## config.mk

```make
export PLATFORM = asap7
export DESIGN_NAME = debug_cmd_responder
export DESIGN_NICKNAME = d
export VERILOG_FILES = /design/src/rtl/debug_cmd_responder.sv
export SDC_FILE = /design/constraint.sdc
export NUM_CORES = 1
export LEC_CHECK = 0
export ABC_AREA = 1
export ABC_CLOCK_PERIOD_IN_PS = 350
export BUFFER_PORTS_ARGS = -buffer_cell BUFx3_ASAP7_75t_R
export CORE_MARGIN = 1
export CORE_UTILIZATION = 30
export CORNER = TC
export DETAILED_ROUTE_END_ITERATION = 10
export GPL_TIMING_DRIVEN = 0
export PLACE_DENSITY = 0.51
export REMOVE_ABC_BUFFERS = 1
export SETUP_SLACK_MARGIN = 50.0
export SLEW_MARGIN = 40
export SYNTH_ARGS = -nofsm -noshare
export SYNTH_HDL_FRONTEND = slang
export SYNTH_SLANG_ARGS = --single-unit
```

## constraint.sdc

```tcl
# times in ps, capacitances in fF
create_clock -name iCE_CLK -period 350 [get_ports iCE_CLK]
set_clock_uncertainty 15 [all_clocks]
set_input_delay 35 -clock iCE_CLK [delete_from_list [all_inputs] [get_ports iCE_CLK]]
set_output_delay 35 -clock iCE_CLK [all_outputs]
set_load 5 [all_outputs]
```

## src/rtl/debug_cmd_responder.sv

```systemverilog
// UART debug command front-end: decodes a command byte, snapshots a probe word and
// streams the response out one byte per uart frame using the transmit/is_transmitting handshake.
module debug_cmd_responder #(
    parameter int unsigned NUM_PROBES  = 4,
    parameter int unsigned PROBE_WIDTH = 32
) (
    input  logic                               iCE_CLK,
    input  logic                               reset,
    input  logic [NUM_PROBES*PROBE_WIDTH-1:0]  probes,
    input  logic                               received,
    input  logic [7:0]                         rx_byte,
    input  logic                               is_transmitting,
    output logic                               transmit,
    output logic [7:0]                         tx_byte,
    output logic                               busy,
    output logic                               cmd_error,
    output logic                               overrun
);
    localparam int unsigned NumBytes  = PROBE_WIDTH / 8;
    localparam int unsigned RespWidth = PROBE_WIDTH + 8;
    localparam int unsigned CntWidth  = $clog2(NumBytes + 2);

    typedef enum logic [2:0] {StIdle, StLoad, StSend, StWaitStart, StWaitDone} state_e;

    state_e                 state_q, state_d;
    logic [RespWidth-1:0]   resp_q, resp_d;
    logic [CntWidth-1:0]    count_q, count_d;
    logic [7:0]             tx_byte_q, tx_byte_d;
    logic                   cmd_error_q, cmd_error_d;
    logic                   overrun_q, overrun_d;
    logic [PROBE_WIDTH-1:0] probe_sel;
    logic [7:0]             next_byte;
    logic                   is_probe;

    assign is_probe = ({24'd0, rx_byte} < NUM_PROBES);

    always_comb begin
        probe_sel = '0;
        for (int k = 0; k < int'(NUM_PROBES); k++) begin
            if (rx_byte == 8'(k)) probe_sel = probes[k*PROBE_WIDTH +: PROBE_WIDTH];
        end
    end

    // Byte slot i of resp_q is sent when count_q == i+1; the header sits in the top slot.
    always_comb begin
        next_byte = 8'h00;
        for (int i = 0; i <= int'(NumBytes); i++) begin
            if (count_q == CntWidth'(i + 1)) next_byte = resp_q[i*8 +: 8];
        end
    end

    always_comb begin
        state_d     = state_q;
        resp_d      = resp_q;
        count_d     = count_q;
        tx_byte_d   = tx_byte_q;
        cmd_error_d = 1'b0;
        overrun_d   = 1'b0;
        unique case (state_q)
            StIdle: begin
                if (received) begin
                    state_d = StLoad;
                    if (is_probe) begin
                        resp_d  = {rx_byte, probe_sel};
                        count_d = CntWidth'(NumBytes + 1);
                    end else begin
                        resp_d      = {{PROBE_WIDTH{1'b0}}, (rx_byte == 8'hFF) ? 8'h55 : 8'hEE};
                        count_d     = CntWidth'(1);
                        cmd_error_d = (rx_byte != 8'hFF);
                    end
                end
            end
            StLoad: begin
                tx_byte_d = next_byte;
                if (!is_transmitting) state_d = StSend;
            end
            StSend: state_d = StWaitStart;
            StWaitStart: begin
                if (is_transmitting) state_d = StWaitDone;
            end
            StWaitDone: begin
                if (!is_transmitting) begin
                    if (count_q == CntWidth'(1)) begin
                        state_d = StIdle;
                    end else begin
                        count_d = count_q - CntWidth'(1);
                        state_d = StLoad;
                    end
                end
            end
            default: state_d = StIdle;
        endcase
        // Commands arriving mid-response (including the final WAIT_DONE cycle) are dropped.
        if (received && (state_q != StIdle)) overrun_d = 1'b1;
    end

    always_ff @(posedge iCE_CLK or posedge reset) begin
        if (reset) begin
            state_q     <= StIdle;
            resp_q      <= '0;
            count_q     <= '0;
            tx_byte_q   <= 8'h00;
            cmd_error_q <= 1'b0;
            overrun_q   <= 1'b0;
        end else begin
            state_q     <= state_d;
            resp_q      <= resp_d;
            count_q     <= count_d;
            tx_byte_q   <= tx_byte_d;
            cmd_error_q <= cmd_error_d;
            overrun_q   <= overrun_d;
        end
    end

    assign transmit  = (state_q == StSend);
    assign busy      = (state_q != StIdle);
    assign tx_byte   = tx_byte_q;
    assign cmd_error = cmd_error_q;
    assign overrun   = overrun_q;

endmodule

```

==> metrics.csv, run 1 <==
stage,metric,value,unit
global_routing,GRT Overall Usage,7.48,%
place,Final GP Congestion,0.542,
yosys,Synth cell types,28,
final_layout,share of cells above drive strength 1,44.2,%
routing,Vias/cell,5.70,
setup_path,crit path launch,count_q[0]$_DFFE_PP0P_,
routing,M4 Wirelength,109,um
floorplanning,core box area,199,sq um
yosys,Ys Warns,1,
power_and_ir_drop,Cell Pwr Density,11800,nW/um^2
routing,Initial DRC Count,79,
clock_tree,Skew-Pair Late Insertion Delay,60,ps
final_layout,fill count,1086,
setup_path,CP max stage cell,DFFASRHQNx1,
setup_path,R2R setup slack,58,ps
worst_hold_path,Hold Crit Class,primary input to flip-flop,
yosys,Yosys reg bits,50,
yosys,post-synthesis cell count,509,
setup_path,r2r startpoint,count_q[0]$_DFFE_PP0P_,
setup_path,crit end category,flip-flop,
setup_path,CP required,379,ps
floorplanning,IO Pins,152,
yosys,"Seq/Total Area, Yosys",31.1,%
yosys,Synth Area per Inst,0.120,sq um
clock_tree,Longest Clk Path Bufs,2,
clock_tree,CTS H-tree depth,2,
timing,Final Hold Vio Count,0,
timing,Hold Slack,3.25,ps
global_routing,pin count of the biggest net entering global routing,28,
timing,"Setup violations, final",0,
setup_path,Most common cell on crit path,INVx2,
setup_path,worst setup path class,flip-flop to flip-flop,
global_routing,GRT overflow,0,
global_routing,vias in the first global route,5697,
final_layout,Antenna Diode Count,0,
place,DP HPWL,1240,um
final_layout,Finished Cell Area,90.1,sq um
clock_tree,root buf cell,BUFx4,
place,area of placed instances,78.9,sq um
final_layout,"Area growth, synth to finish",47.8,%
setup_path,startpoint types,flip-flop,
power_and_ir_drop,leakage power,76.4,nW
setup_path,kind of cell adding the most delay to the critical path,simple AND/OR/NAND/NOR gates,
setup_path,critical path arrival,321,ps
setup_path,Stages on worst setup path,7,
final_layout,fin nets,979,
routing,via count,5382,
yosys,Synth Cell Area,61.0,sq um
routing,drt pass-1 iters,4,
setup_path,Crit path largest cell delay,80,ps
routing,Final ANT Viol Nets,0,
power_and_ir_drop,worst vdd ir,3.76,mV
global_routing,first-pass GRT wire length,2570,um
routing,DR WL/cell,1.68,um
routing,DRT M2 WL,631,um
timing,fin. max-slew vios,0,
clock_tree,CTS Buf Count,5,
floorplanning,Starting Density,30.6,%
routing,routed length on M3,750,um
outcome,status,"finished, final reports clean",
routing,residual DRC count,0,
setup_path,Worst Path Buf+Inv,2,
job,max-cap violations,0,
timing,Tightest Pin Transition,164,ps
routing,final WL,1580,um
floorplanning,Die ar.,264,sq um
setup_path,CP endpoint,count_q[1]$_DFFE_PP0P_,
clock_tree,TritonCTS clock tree,done,
timing,Worst slew margin,48.8,%
setup_path,"Max FO, Critical Path",7,
setup_path,worst r2r path cells,7,
timing,RSZ-0062 raised after global routing,no,
timing,fmax,3420,MHz
timing,post-route clock period utilization,83.5,%
timing,minimum clock period after layout,292,ps
setup_path,"Critical Path, Cell by Cell","INVx2, AND3x1, INVx2, AO21x1, NAND2x2, NAND2x1, OAI21x1",
floorplanning,die width,16.3,um
clock_tree,CTS Sinks,50,
floorplanning,count of standard-cell rows,52,
worst_hold_path,Worst Hold Depth,5,
setup_path,FF-to-FF End,count_q[1]$_DFFE_PP0P_,
routing,max layer used,M5,
place,I/O Buffers,151,
floorplanning,die height,16.3,um
clock_tree,Worst-path clk slew,28,ps
## what timing repair did
item                                    CTS  global route
endpoints found under the setup margin   22            17
pin swaps                                 1             1
gates cloned                              0             0
resized for setup                         2             4
hold buffers                            124             2
setup buffers                             6             3
endpoints found under the hold margin    62             2
## metrics by stage
stage	total power [mW]	TNS, ps	util (%)	setup WS [ps]	std cells
after floorplan	0.746	-503	-	-41.2	537
after global placement	0.871	-1799	38.6	-102	792
after detailed placement	0.887	-13.6	39.6	-2.77	801
after CTS	1.06	0	44.9	55.8	939
after global routing	1.11	0	45.2	50.3	944
final	1.07	0	45.2	57.9	944
## area by class of cell
class	instances	area [sq um]	area share [%]
timing repair buffer	295	25.1	27.9
tap	104	3.03	3.37
inverter	95	4.40	4.89
clock buffer	8	1.04	1.15
tie	50	2.19	2.43
sequential	50	19.0	21.0
multi-input combinational	342	35.4	39.3
## cells in the mapped netlist (all sizes together)
| master | count | area (sq um) |
|---|---|---|
| INV | 95 | 4.30 |
| NAND2 | 71 | 6.44 |
| NOR2 | 55 | 5.10 |
| AOI21 | 52 | 6.07 |
| OAI21 | 52 | 6.07 |
| DFFASRHQN | 50 | 19.0 |
| AND2 | 38 | 3.32 |
| BUF | 21 | 2.32 |
| AND3 | 19 | 1.66 |
| OA21 | 10 | 1.02 |
| OR4 | 10 | 1.02 |
| AOI22 | 8 | 1.17 |
| NAND3 | 7 | 1.12 |
| OR3 | 6 | 0.525 |
| AOI211 | 5 | 0.875 |
| AO21 | 4 | 0.350 |
| AO22 | 3 | 0.394 |
| AND4 | 2 | 0.204 |
| TIEHI | 1 | 0.0437 |
## worst min-delay path by stage
stage | startpoint | endpoint | slack (ps)
4_1_cts | probes[102] | resp_q[6]$_DFFE_PP0P_ | 0.7
5_1_grt | probes[98] | resp_q[2]$_DFFE_PP0P_ | 0.3
3_5_place_dp | reset | resp_q[29]$_DFFE_PP0P_ | 20
2_1_floorplan | rx_byte[0] | resp_q[32]$_DFFE_PP0P_ | 27
6_report | probes[38] | resp_q[6]$_DFFE_PP0P_ | 3
3_3_place_gp | tx_byte[5]$_DFFE_PP0P_ | tx_byte[5]$_DFFE_PP0P_ | 42
## per-layer routing
metal  track usage, %  vias to the layer above
M1                  -                     2225
M2               16.2                     2833
M3               15.0                      233
M4               2.47                       91
M5               2.78                        0
M6                  0                        0
M7                  0                        -
## flip-flops by register name (all words and copies together), names as in the netlist
name / cells
count_q: 3
tx_byte: 8
state_q: 3
resp_q: 34
overrun: 1
cmd_error: 1
## report_power, final
group	internal (mW)	switching [mW]
Clock	0.0546	0.0538
Sequential	0.274	0.0493
Combinational	0.304	0.330
Total	0.633	0.434
## tightest hold or removal path, stage by stage
cell and delay (ps):
BUFx3 14, NAND3x1 15, NAND2x1 10, OAI21x1 14, AOI21x1 8
## placed cells by master, fill, tap and decap left out
| cell type | instances |
|---|---|
| AND2x2 | 38 |
| AND3x1 | 19 |
| AND4x1 | 2 |
| AO21x1 | 4 |
| AO22x1 | 3 |
| AOI211x1 | 5 |
| AOI21x1 | 52 |
| AOI22x1 | 8 |
| BUFx12 | 1 |
| BUFx12f | 1 |
| BUFx16f | 2 |
| BUFx2 | 126 |
| BUFx3 | 159 |
| BUFx4 | 5 |
| BUFx6f | 6 |
| BUFx8 | 3 |
| DFFASRHQNx1 | 50 |
| INVx1 | 85 |
| INVx2 | 6 |
| INVx3 | 2 |
| INVx4 | 1 |
| INVx5 | 1 |
| NAND2x1 | 67 |
| NAND2x2 | 4 |
| NAND3x1 | 7 |
| NOR2x1 | 50 |
| NOR2x2 | 5 |
| OA21x2 | 10 |
| OAI21x1 | 52 |
| OR3x1 | 5 |
| OR3x2 | 1 |
| OR4x1 | 10 |
| TIEHIx1 | 50 |
## kinds of logic (layout without fill, tap and decap cells)
group / count (synthesis) / after routing / share of synthesized area (%)
AO/OA/AOI/OAI: 134 / 134 / 26.1
buffers and inverters: 116 / 398 / 10.9
AND/OR/NAND/NOR: 208 / 208 / 31.8
other: 1 / 50 / 0.0718
flip-flops: 50 / 50 / 31.1
(Power assumes the default switching activity.)
==> run 2, diff against run 1 <==
--- a/config.mk
+++ b/config.mk
@@ -6,7 +6,7 @@
 export NUM_CORES = 1
 export LEC_CHECK = 0
 export ABC_AREA = 1
-export ABC_CLOCK_PERIOD_IN_PS = 350
+export ABC_CLOCK_PERIOD_IN_PS = 310
 export BUFFER_PORTS_ARGS = -buffer_cell BUFx3_ASAP7_75t_R
 export CORE_MARGIN = 1
 export CORE_UTILIZATION = 30
==> constraint.sdc (replaced) <==
# times in ps, capacitances in fF
create_clock -name iCE_CLK -period 310 [get_ports iCE_CLK]
set_clock_uncertainty 15 [all_clocks]
set_input_delay 31 -clock iCE_CLK [delete_from_list [all_inputs] [get_ports iCE_CLK]]
set_output_delay 31 -clock iCE_CLK [all_outputs]
set_load 5 [all_outputs]
==> run 2 against run 1 <==
Design area increased by 5.1%. Die area unchanged. Count of clock-buffer cells in the layout unchanged. Utilization increased by 2.3 points. Maximum frequency increased by 9.5%. Cell count increased by 5.4%. Critical endpoint is now resp_q[5]$_DFFE_PP0P_.
==> metrics.csv, run 2 (synthesis gave the netlist of run 1 again) <==
stage,metric,value,unit
setup_path,R2R setup slack,43,ps
final_layout,share of cells above drive strength 1,48.3,%
global_routing,first-pass GRT wire length,2650,um
setup_path,CP required,337,ps
setup_path,CP endpoint,resp_q[5]$_DFFE_PP0P_,
place,Post-Place Worst Slack,-42.8,ps
timing,fin. max-slew vios,0,
floorplanning,Starting Density,30.6,%
routing,DR WL/cell,1.63,um
floorplanning,Die ar.,264,sq um
setup_path,worst setup path class,flip-flop to flip-flop,
clock_tree,Worst-path clk slew,28,ps
worst_hold_path,Worst Hold Depth,6,
power_and_ir_drop,Cell Pwr Density,13000,nW/um^2
routing,Final ANT Viol Nets,0,
timing,Tightest Pin Transition,164,ps
floorplanning,die width,16.3,um
timing,setup TNS,0,ps
setup_path,startpoint types,flip-flop,
global_routing,GRT overflow,0,
floorplanning,IO Pins,152,
global_routing,GRT Overall Usage,7.73,%
setup_path,critical path arrival,294,ps
outcome,status,"finished, final reports clean",
routing,via count,5584,
timing,fmax,3750,MHz
clock_tree,CTS H-tree depth,2,
job,max-cap violations,0,
place,DP HPWL,1240,um
clock_tree,Skew-Pair Late Insertion Delay,60,ps
final_layout,fin nets,1030,
final_layout,"most common cell after layout, fill and taps aside",BUFx3,
clock_tree,TritonCTS clock tree,done,
setup_path,"Max FO, Critical Path",6,
clock_tree,root buf cell,BUFx4,
timing,Worst slew margin,48.8,%
final_layout,number of flip-flops under the largest register name,34,
clock_tree,Longest Clk Path Bufs,2,
clock_tree,CTS Buf Count,5,
timing,min setup slack post-route,43.3,ps
timing,Final Hold Vio Count,0,
timing,RSZ-0062 raised after global routing,yes,
timing,"Setup violations, final",0,
routing,final WL,1620,um
final_layout,fill count,1076,
clock_tree,CTS Sinks,50,
floorplanning,core box area,199,sq um
final_layout,fin util,47.5,%
place,Final GP Congestion,0.542,
final_layout,"Area growth, synth to finish",55.4,%
final_layout,Reg with most FFs,resp_q,
setup_path,FF-to-FF End,resp_q[5]$_DFFE_PP0P_,
global_routing,vias in the first global route,5929,
timing,Hold Slack,4.32,ps
routing,Initial DRC Count,74,
power_and_ir_drop,leakage power,82.4,nW
worst_hold_path,Hold Crit Class,primary input to flip-flop,
setup_path,worst r2r path cells,8,
timing,post-route clock period utilization,86.0,%
timing,minimum clock period after layout,267,ps
routing,drt pass-1 iters,4,
final_layout,most frequent cells in the layout,"BUFx3, BUFx2, INVx1",
setup_path,crit end category,flip-flop,
final_layout,Antenna Diode Count,0,
routing,Vias/cell,5.61,
power_and_ir_drop,worst vdd ir,4.53,mV
routing,residual DRC count,0,
place,I/O Buffers,151,
setup_path,r2r startpoint,state_q[0]$_DFFE_PP0P_,
floorplanning,die height,16.3,um
floorplanning,count of standard-cell rows,52,
global_routing,pin count of the biggest net entering global routing,28,
setup_path,crit path launch,state_q[0]$_DFFE_PP0P_,
==> run 2: report_power, final <==
group | leakage (nW) | internal, mW | switching (mW)
sequential | 8.93 | 0.309 | 0.0533
combinational | 72.1 | 0.362 | 0.388
clock | 1.31 | 0.0616 | 0.0602
==> run 2: how the worst min path moves through the flow <==
stage / start / to
after detailed placement: reset / resp_q[29]$_DFFE_PP0P_
after global routing: probes[116] / resp_q[20]$_DFFE_PP0P_
after CTS: reset / resp_q[29]$_DFFE_PP0P_
after global placement: probes[64] / resp_q[0]$_DFFE_PP0P_
final: probes[120] / resp_q[24]$_DFFE_PP0P_
after floorplan: rx_byte[0] / resp_q[32]$_DFFE_PP0P_
==> run 2: metal layers <==
metal / vias up / wire (um) / part of all wire (%) / GRT usage, %
M1: 2327 / - / - / -
M2: 2907 / 630 / 39 / 16.5
M3: 252 / 770 / 48 / 15.6
M4: 98 / 113 / 7.0 / 2.37
M5: 0 / 105 / 6.5 / 3.17
M6: 0 / 0 / 0 / 0
M7: - / 0 / 0 / 0
==> run 2: timing repair <==
item | CTS | global route
setup buffers | 20 | 3
endpoints found under the setup margin | 49 | 42
hold buffers | 162 | 1
cloned | 0 | 0
pin swaps | 15 | 9
endpoints found under the hold margin | 87 | 1
resized for setup | 16 | 7
==> run 2: final cells by class <==
| class | count | area, sq um | area share (%) |
|---|---|---|---|
| Timing Repair Buffer | 346 | 29.2 | 30.8 |
| Inverter | 95 | 4.46 | 4.71 |
| Multi-Input combinational cell | 342 | 35.8 | 37.8 |
| Tie cell | 50 | 2.19 | 2.31 |
| Tap cell | 104 | 3.03 | 3.20 |
| Clock buffer | 8 | 1.04 | 1.09 |
| Sequential cell | 50 | 19.0 | 20.0 |
==> run 2: critical path, stage by stage (launching register included) <==
cell         delay [ps]
DFFASRHQNx1          68
NAND2x1              29
NOR2x2               23
NAND2x2              21
BUFx16f              25
AOI21x1              16
NAND2x1              23
NOR2x1               14
AOI21x1              12
==> run 2: per-stage QoR <==
| stage | instances | total power [mW] | area, sq um |
|---|---|---|---|
| after CTS | 991 | 1.23 | 94.0 |
| after floorplan | 537 | 0.843 | 60.8 |
| after global routing | 995 | 1.29 | 94.7 |
| after detailed placement | 801 | 1.00 | 78.9 |
| after global placement | 792 | 0.984 | 77.0 |
| final | 995 | 1.23 | 94.7 |
==> run 3, diff against run 2 <==
--- a/config.mk
+++ b/config.mk
@@ -6,7 +6,7 @@
 export NUM_CORES = 1
 export LEC_CHECK = 0
 export ABC_AREA = 1
-export ABC_CLOCK_PERIOD_IN_PS = 310
+export ABC_CLOCK_PERIOD_IN_PS = 320
 export BUFFER_PORTS_ARGS = -buffer_cell BUFx3_ASAP7_75t_R
 export CORE_MARGIN = 1
 export CORE_UTILIZATION = 30
==> constraint.sdc (replaced) <==
# times in ps, capacitances in fF
create_clock -name iCE_CLK -period 320 [get_ports iCE_CLK]
set_clock_uncertainty 15 [all_clocks]
set_input_delay 32 -clock iCE_CLK [delete_from_list [all_inputs] [get_ports iCE_CLK]]
set_output_delay 32 -clock iCE_CLK [all_outputs]
set_load 5 [all_outputs]
==> run 3 against run 2 <==
Maximum frequency barely moved. Critical path depth did not move. Register-to-register slack improved by 10 ps. Via count fell by 0.57%. Sequential share of layout area rose by 0.14 points. Critical endpoint is now resp_q[1]$_DFFE_PP0P_. Largest cell class unchanged.
==> metrics.csv, run 3 (synthesis gave the netlist of run 1 again) <==
stage,metric,value,unit
timing,fmax,3750,MHz
routing,Initial DRC Count,95,
timing,fin. max-slew vios,0,
final_layout,"most common cell after layout, fill and taps aside",BUFx3,
routing,final WL,1610,um
clock_tree,Longest Clk Path Bufs,2,
timing,Tightest Pin Transition,164,ps
setup_path,CP required,347,ps
clock_tree,root buf cell,BUFx4,
power_and_ir_drop,leakage power,81.4,nW
clock_tree,Skew-Pair Late Insertion Delay,60,ps
final_layout,fill count,1078,
place,I/O Buffers,151,
timing,post-route clock period utilization,83.3,%
routing,via count,5552,
timing,RSZ-0062 raised after global routing,yes,
power_and_ir_drop,Final Power,1.18,mW
routing,Vias/cell,5.60,
global_routing,first-pass GRT wire length,2630,um
floorplanning,die height,16.3,um
worst_hold_path,Hold Crit Class,primary input to async pin,
clock_tree,Worst-path clk slew,27,ps
final_layout,number of flip-flops under the largest register name,34,
floorplanning,Die ar.,264,sq um
global_routing,GRT Overall Usage,7.68,%
setup_path,worst r2r path cells,8,
timing,Hold Slack,3.80,ps
timing,Worst slew margin,48.8,%
final_layout,Antenna Diode Count,0,
job,max-cap violations,0,
place,Final GP Congestion,0.542,
floorplanning,IO Pins,152,
global_routing,GRT overflow,0,
power_and_ir_drop,Cell Pwr Density,12500,nW/um^2
timing,"Setup violations, final",0,
final_layout,multi-input logic area,35.5,sq um
final_layout,most frequent cells in the layout,"BUFx3, BUFx2, INVx1",
routing,Final ANT Viol Nets,0,
clock_tree,TritonCTS clock tree,done,
setup_path,startpoint types,flip-flop,
place,DP HPWL,1240,um
timing,Final Hold Vio Count,0,
clock_tree,CTS Sinks,50,
routing,residual DRC count,0,
final_layout,"Area growth, synth to finish",54.3,%
final_layout,share of cells above drive strength 1,47.7,%
clock_tree,CTS H-tree depth,2,
floorplanning,core box area,199,sq um
floorplanning,count of standard-cell rows,52,
setup_path,"Max FO, Critical Path",6,
routing,DR WL/cell,1.63,um
outcome,status,"finished, final reports clean",
final_layout,Reg with most FFs,resp_q,
setup_path,worst setup path class,flip-flop to flip-flop,
timing,setup TNS,0,ps
clock_tree,CTS Buf Count,5,
power_and_ir_drop,worst vdd ir,4.36,mV
final_layout,fin nets,1027,
setup_path,critical path arrival,293,ps
routing,drt pass-1 iters,4,
setup_path,crit end category,flip-flop,
global_routing,vias in the first global route,5914,
final_layout,fin util,47.2,%
floorplanning,die width,16.3,um
global_routing,pin count of the biggest net entering global routing,28,
timing,minimum clock period after layout,267,ps
final_layout,Reg area,19.0,sq um
floorplanning,Starting Density,30.6,%
[run 3: layout make-up]
class	instances	area share [%]
clock buffers	8	1.10
inverters	95	4.73
multi-input cells	342	37.7
flip-flops and latches	50	20.1
well taps	104	3.22
tie cells	50	2.32
repair buffers	343	30.7
[run 3: timing repair]
item | CTS | global route
gates resized for setup | 11 | 5
pin swaps | 6 | 11
hold buffers | 163 | 0
endpoints found under the setup margin | 48 | 40
endpoints found under the hold margin | 75 | 0
cloned | 0 | 0
setup buffers | 14 | 6
[run 3: worst paths after layout]
kind	start	end	slack [ps]
max in group asynchronous	reset	resp_q[2]$_DFFE_PP0P_	233
max reg2reg	state_q[0]$_DFFE_PP0P_	resp_q[1]$_DFFE_PP0P_	53
min in group iCE_CLK	probes[120]	resp_q[24]$_DFFE_PP0P_	5
max	state_q[0]$_DFFE_PP0P_	resp_q[1]$_DFFE_PP0P_	53
min	reset	resp_q[29]$_DFFE_PP0P_	4
min reg2reg	tx_byte[5]$_DFFE_PP0P_	tx_byte[5]$_DFFE_PP0P_	40
[run 3: metrics by stage]
step                instances  cell area, sq um  worst slack (ps)
floorplan                 537              60.8             -71.2
global placement          792              77.0              -132
detailed placement        801              78.9             -32.8
CTS                       986              93.4              52.3
global route              992              94.1              43.0
finish                    992              94.1              53.4
[run 3: routing by layer]
layer	wire length [um]	global-route usage, %	vias to the layer above
M4	114	2.41	99
M6	0	0	0
M3	766	15.5	242
M1	-	-	2321
M7	0	0	-
M5	105	3.24	0
M2	626	16.4	2890
[run 3: critical path, cell delays in order (launching register included)]
cell and delay (ps):
DFFASRHQNx1 68, NAND2x1 29, NOR2x2 23, NAND2x2 21, BUFx16f 24, AOI21x1 16
NAND2x1 19, NOR2x1 17, AOI21x1 13
[run 3: where the power goes]
part | switching, mW | internal, mW
Clock | 0.0585 | 0.0597
Combinational | 0.368 | 0.342
Sequential | 0.0522 | 0.300
Total | 0.478 | 0.701
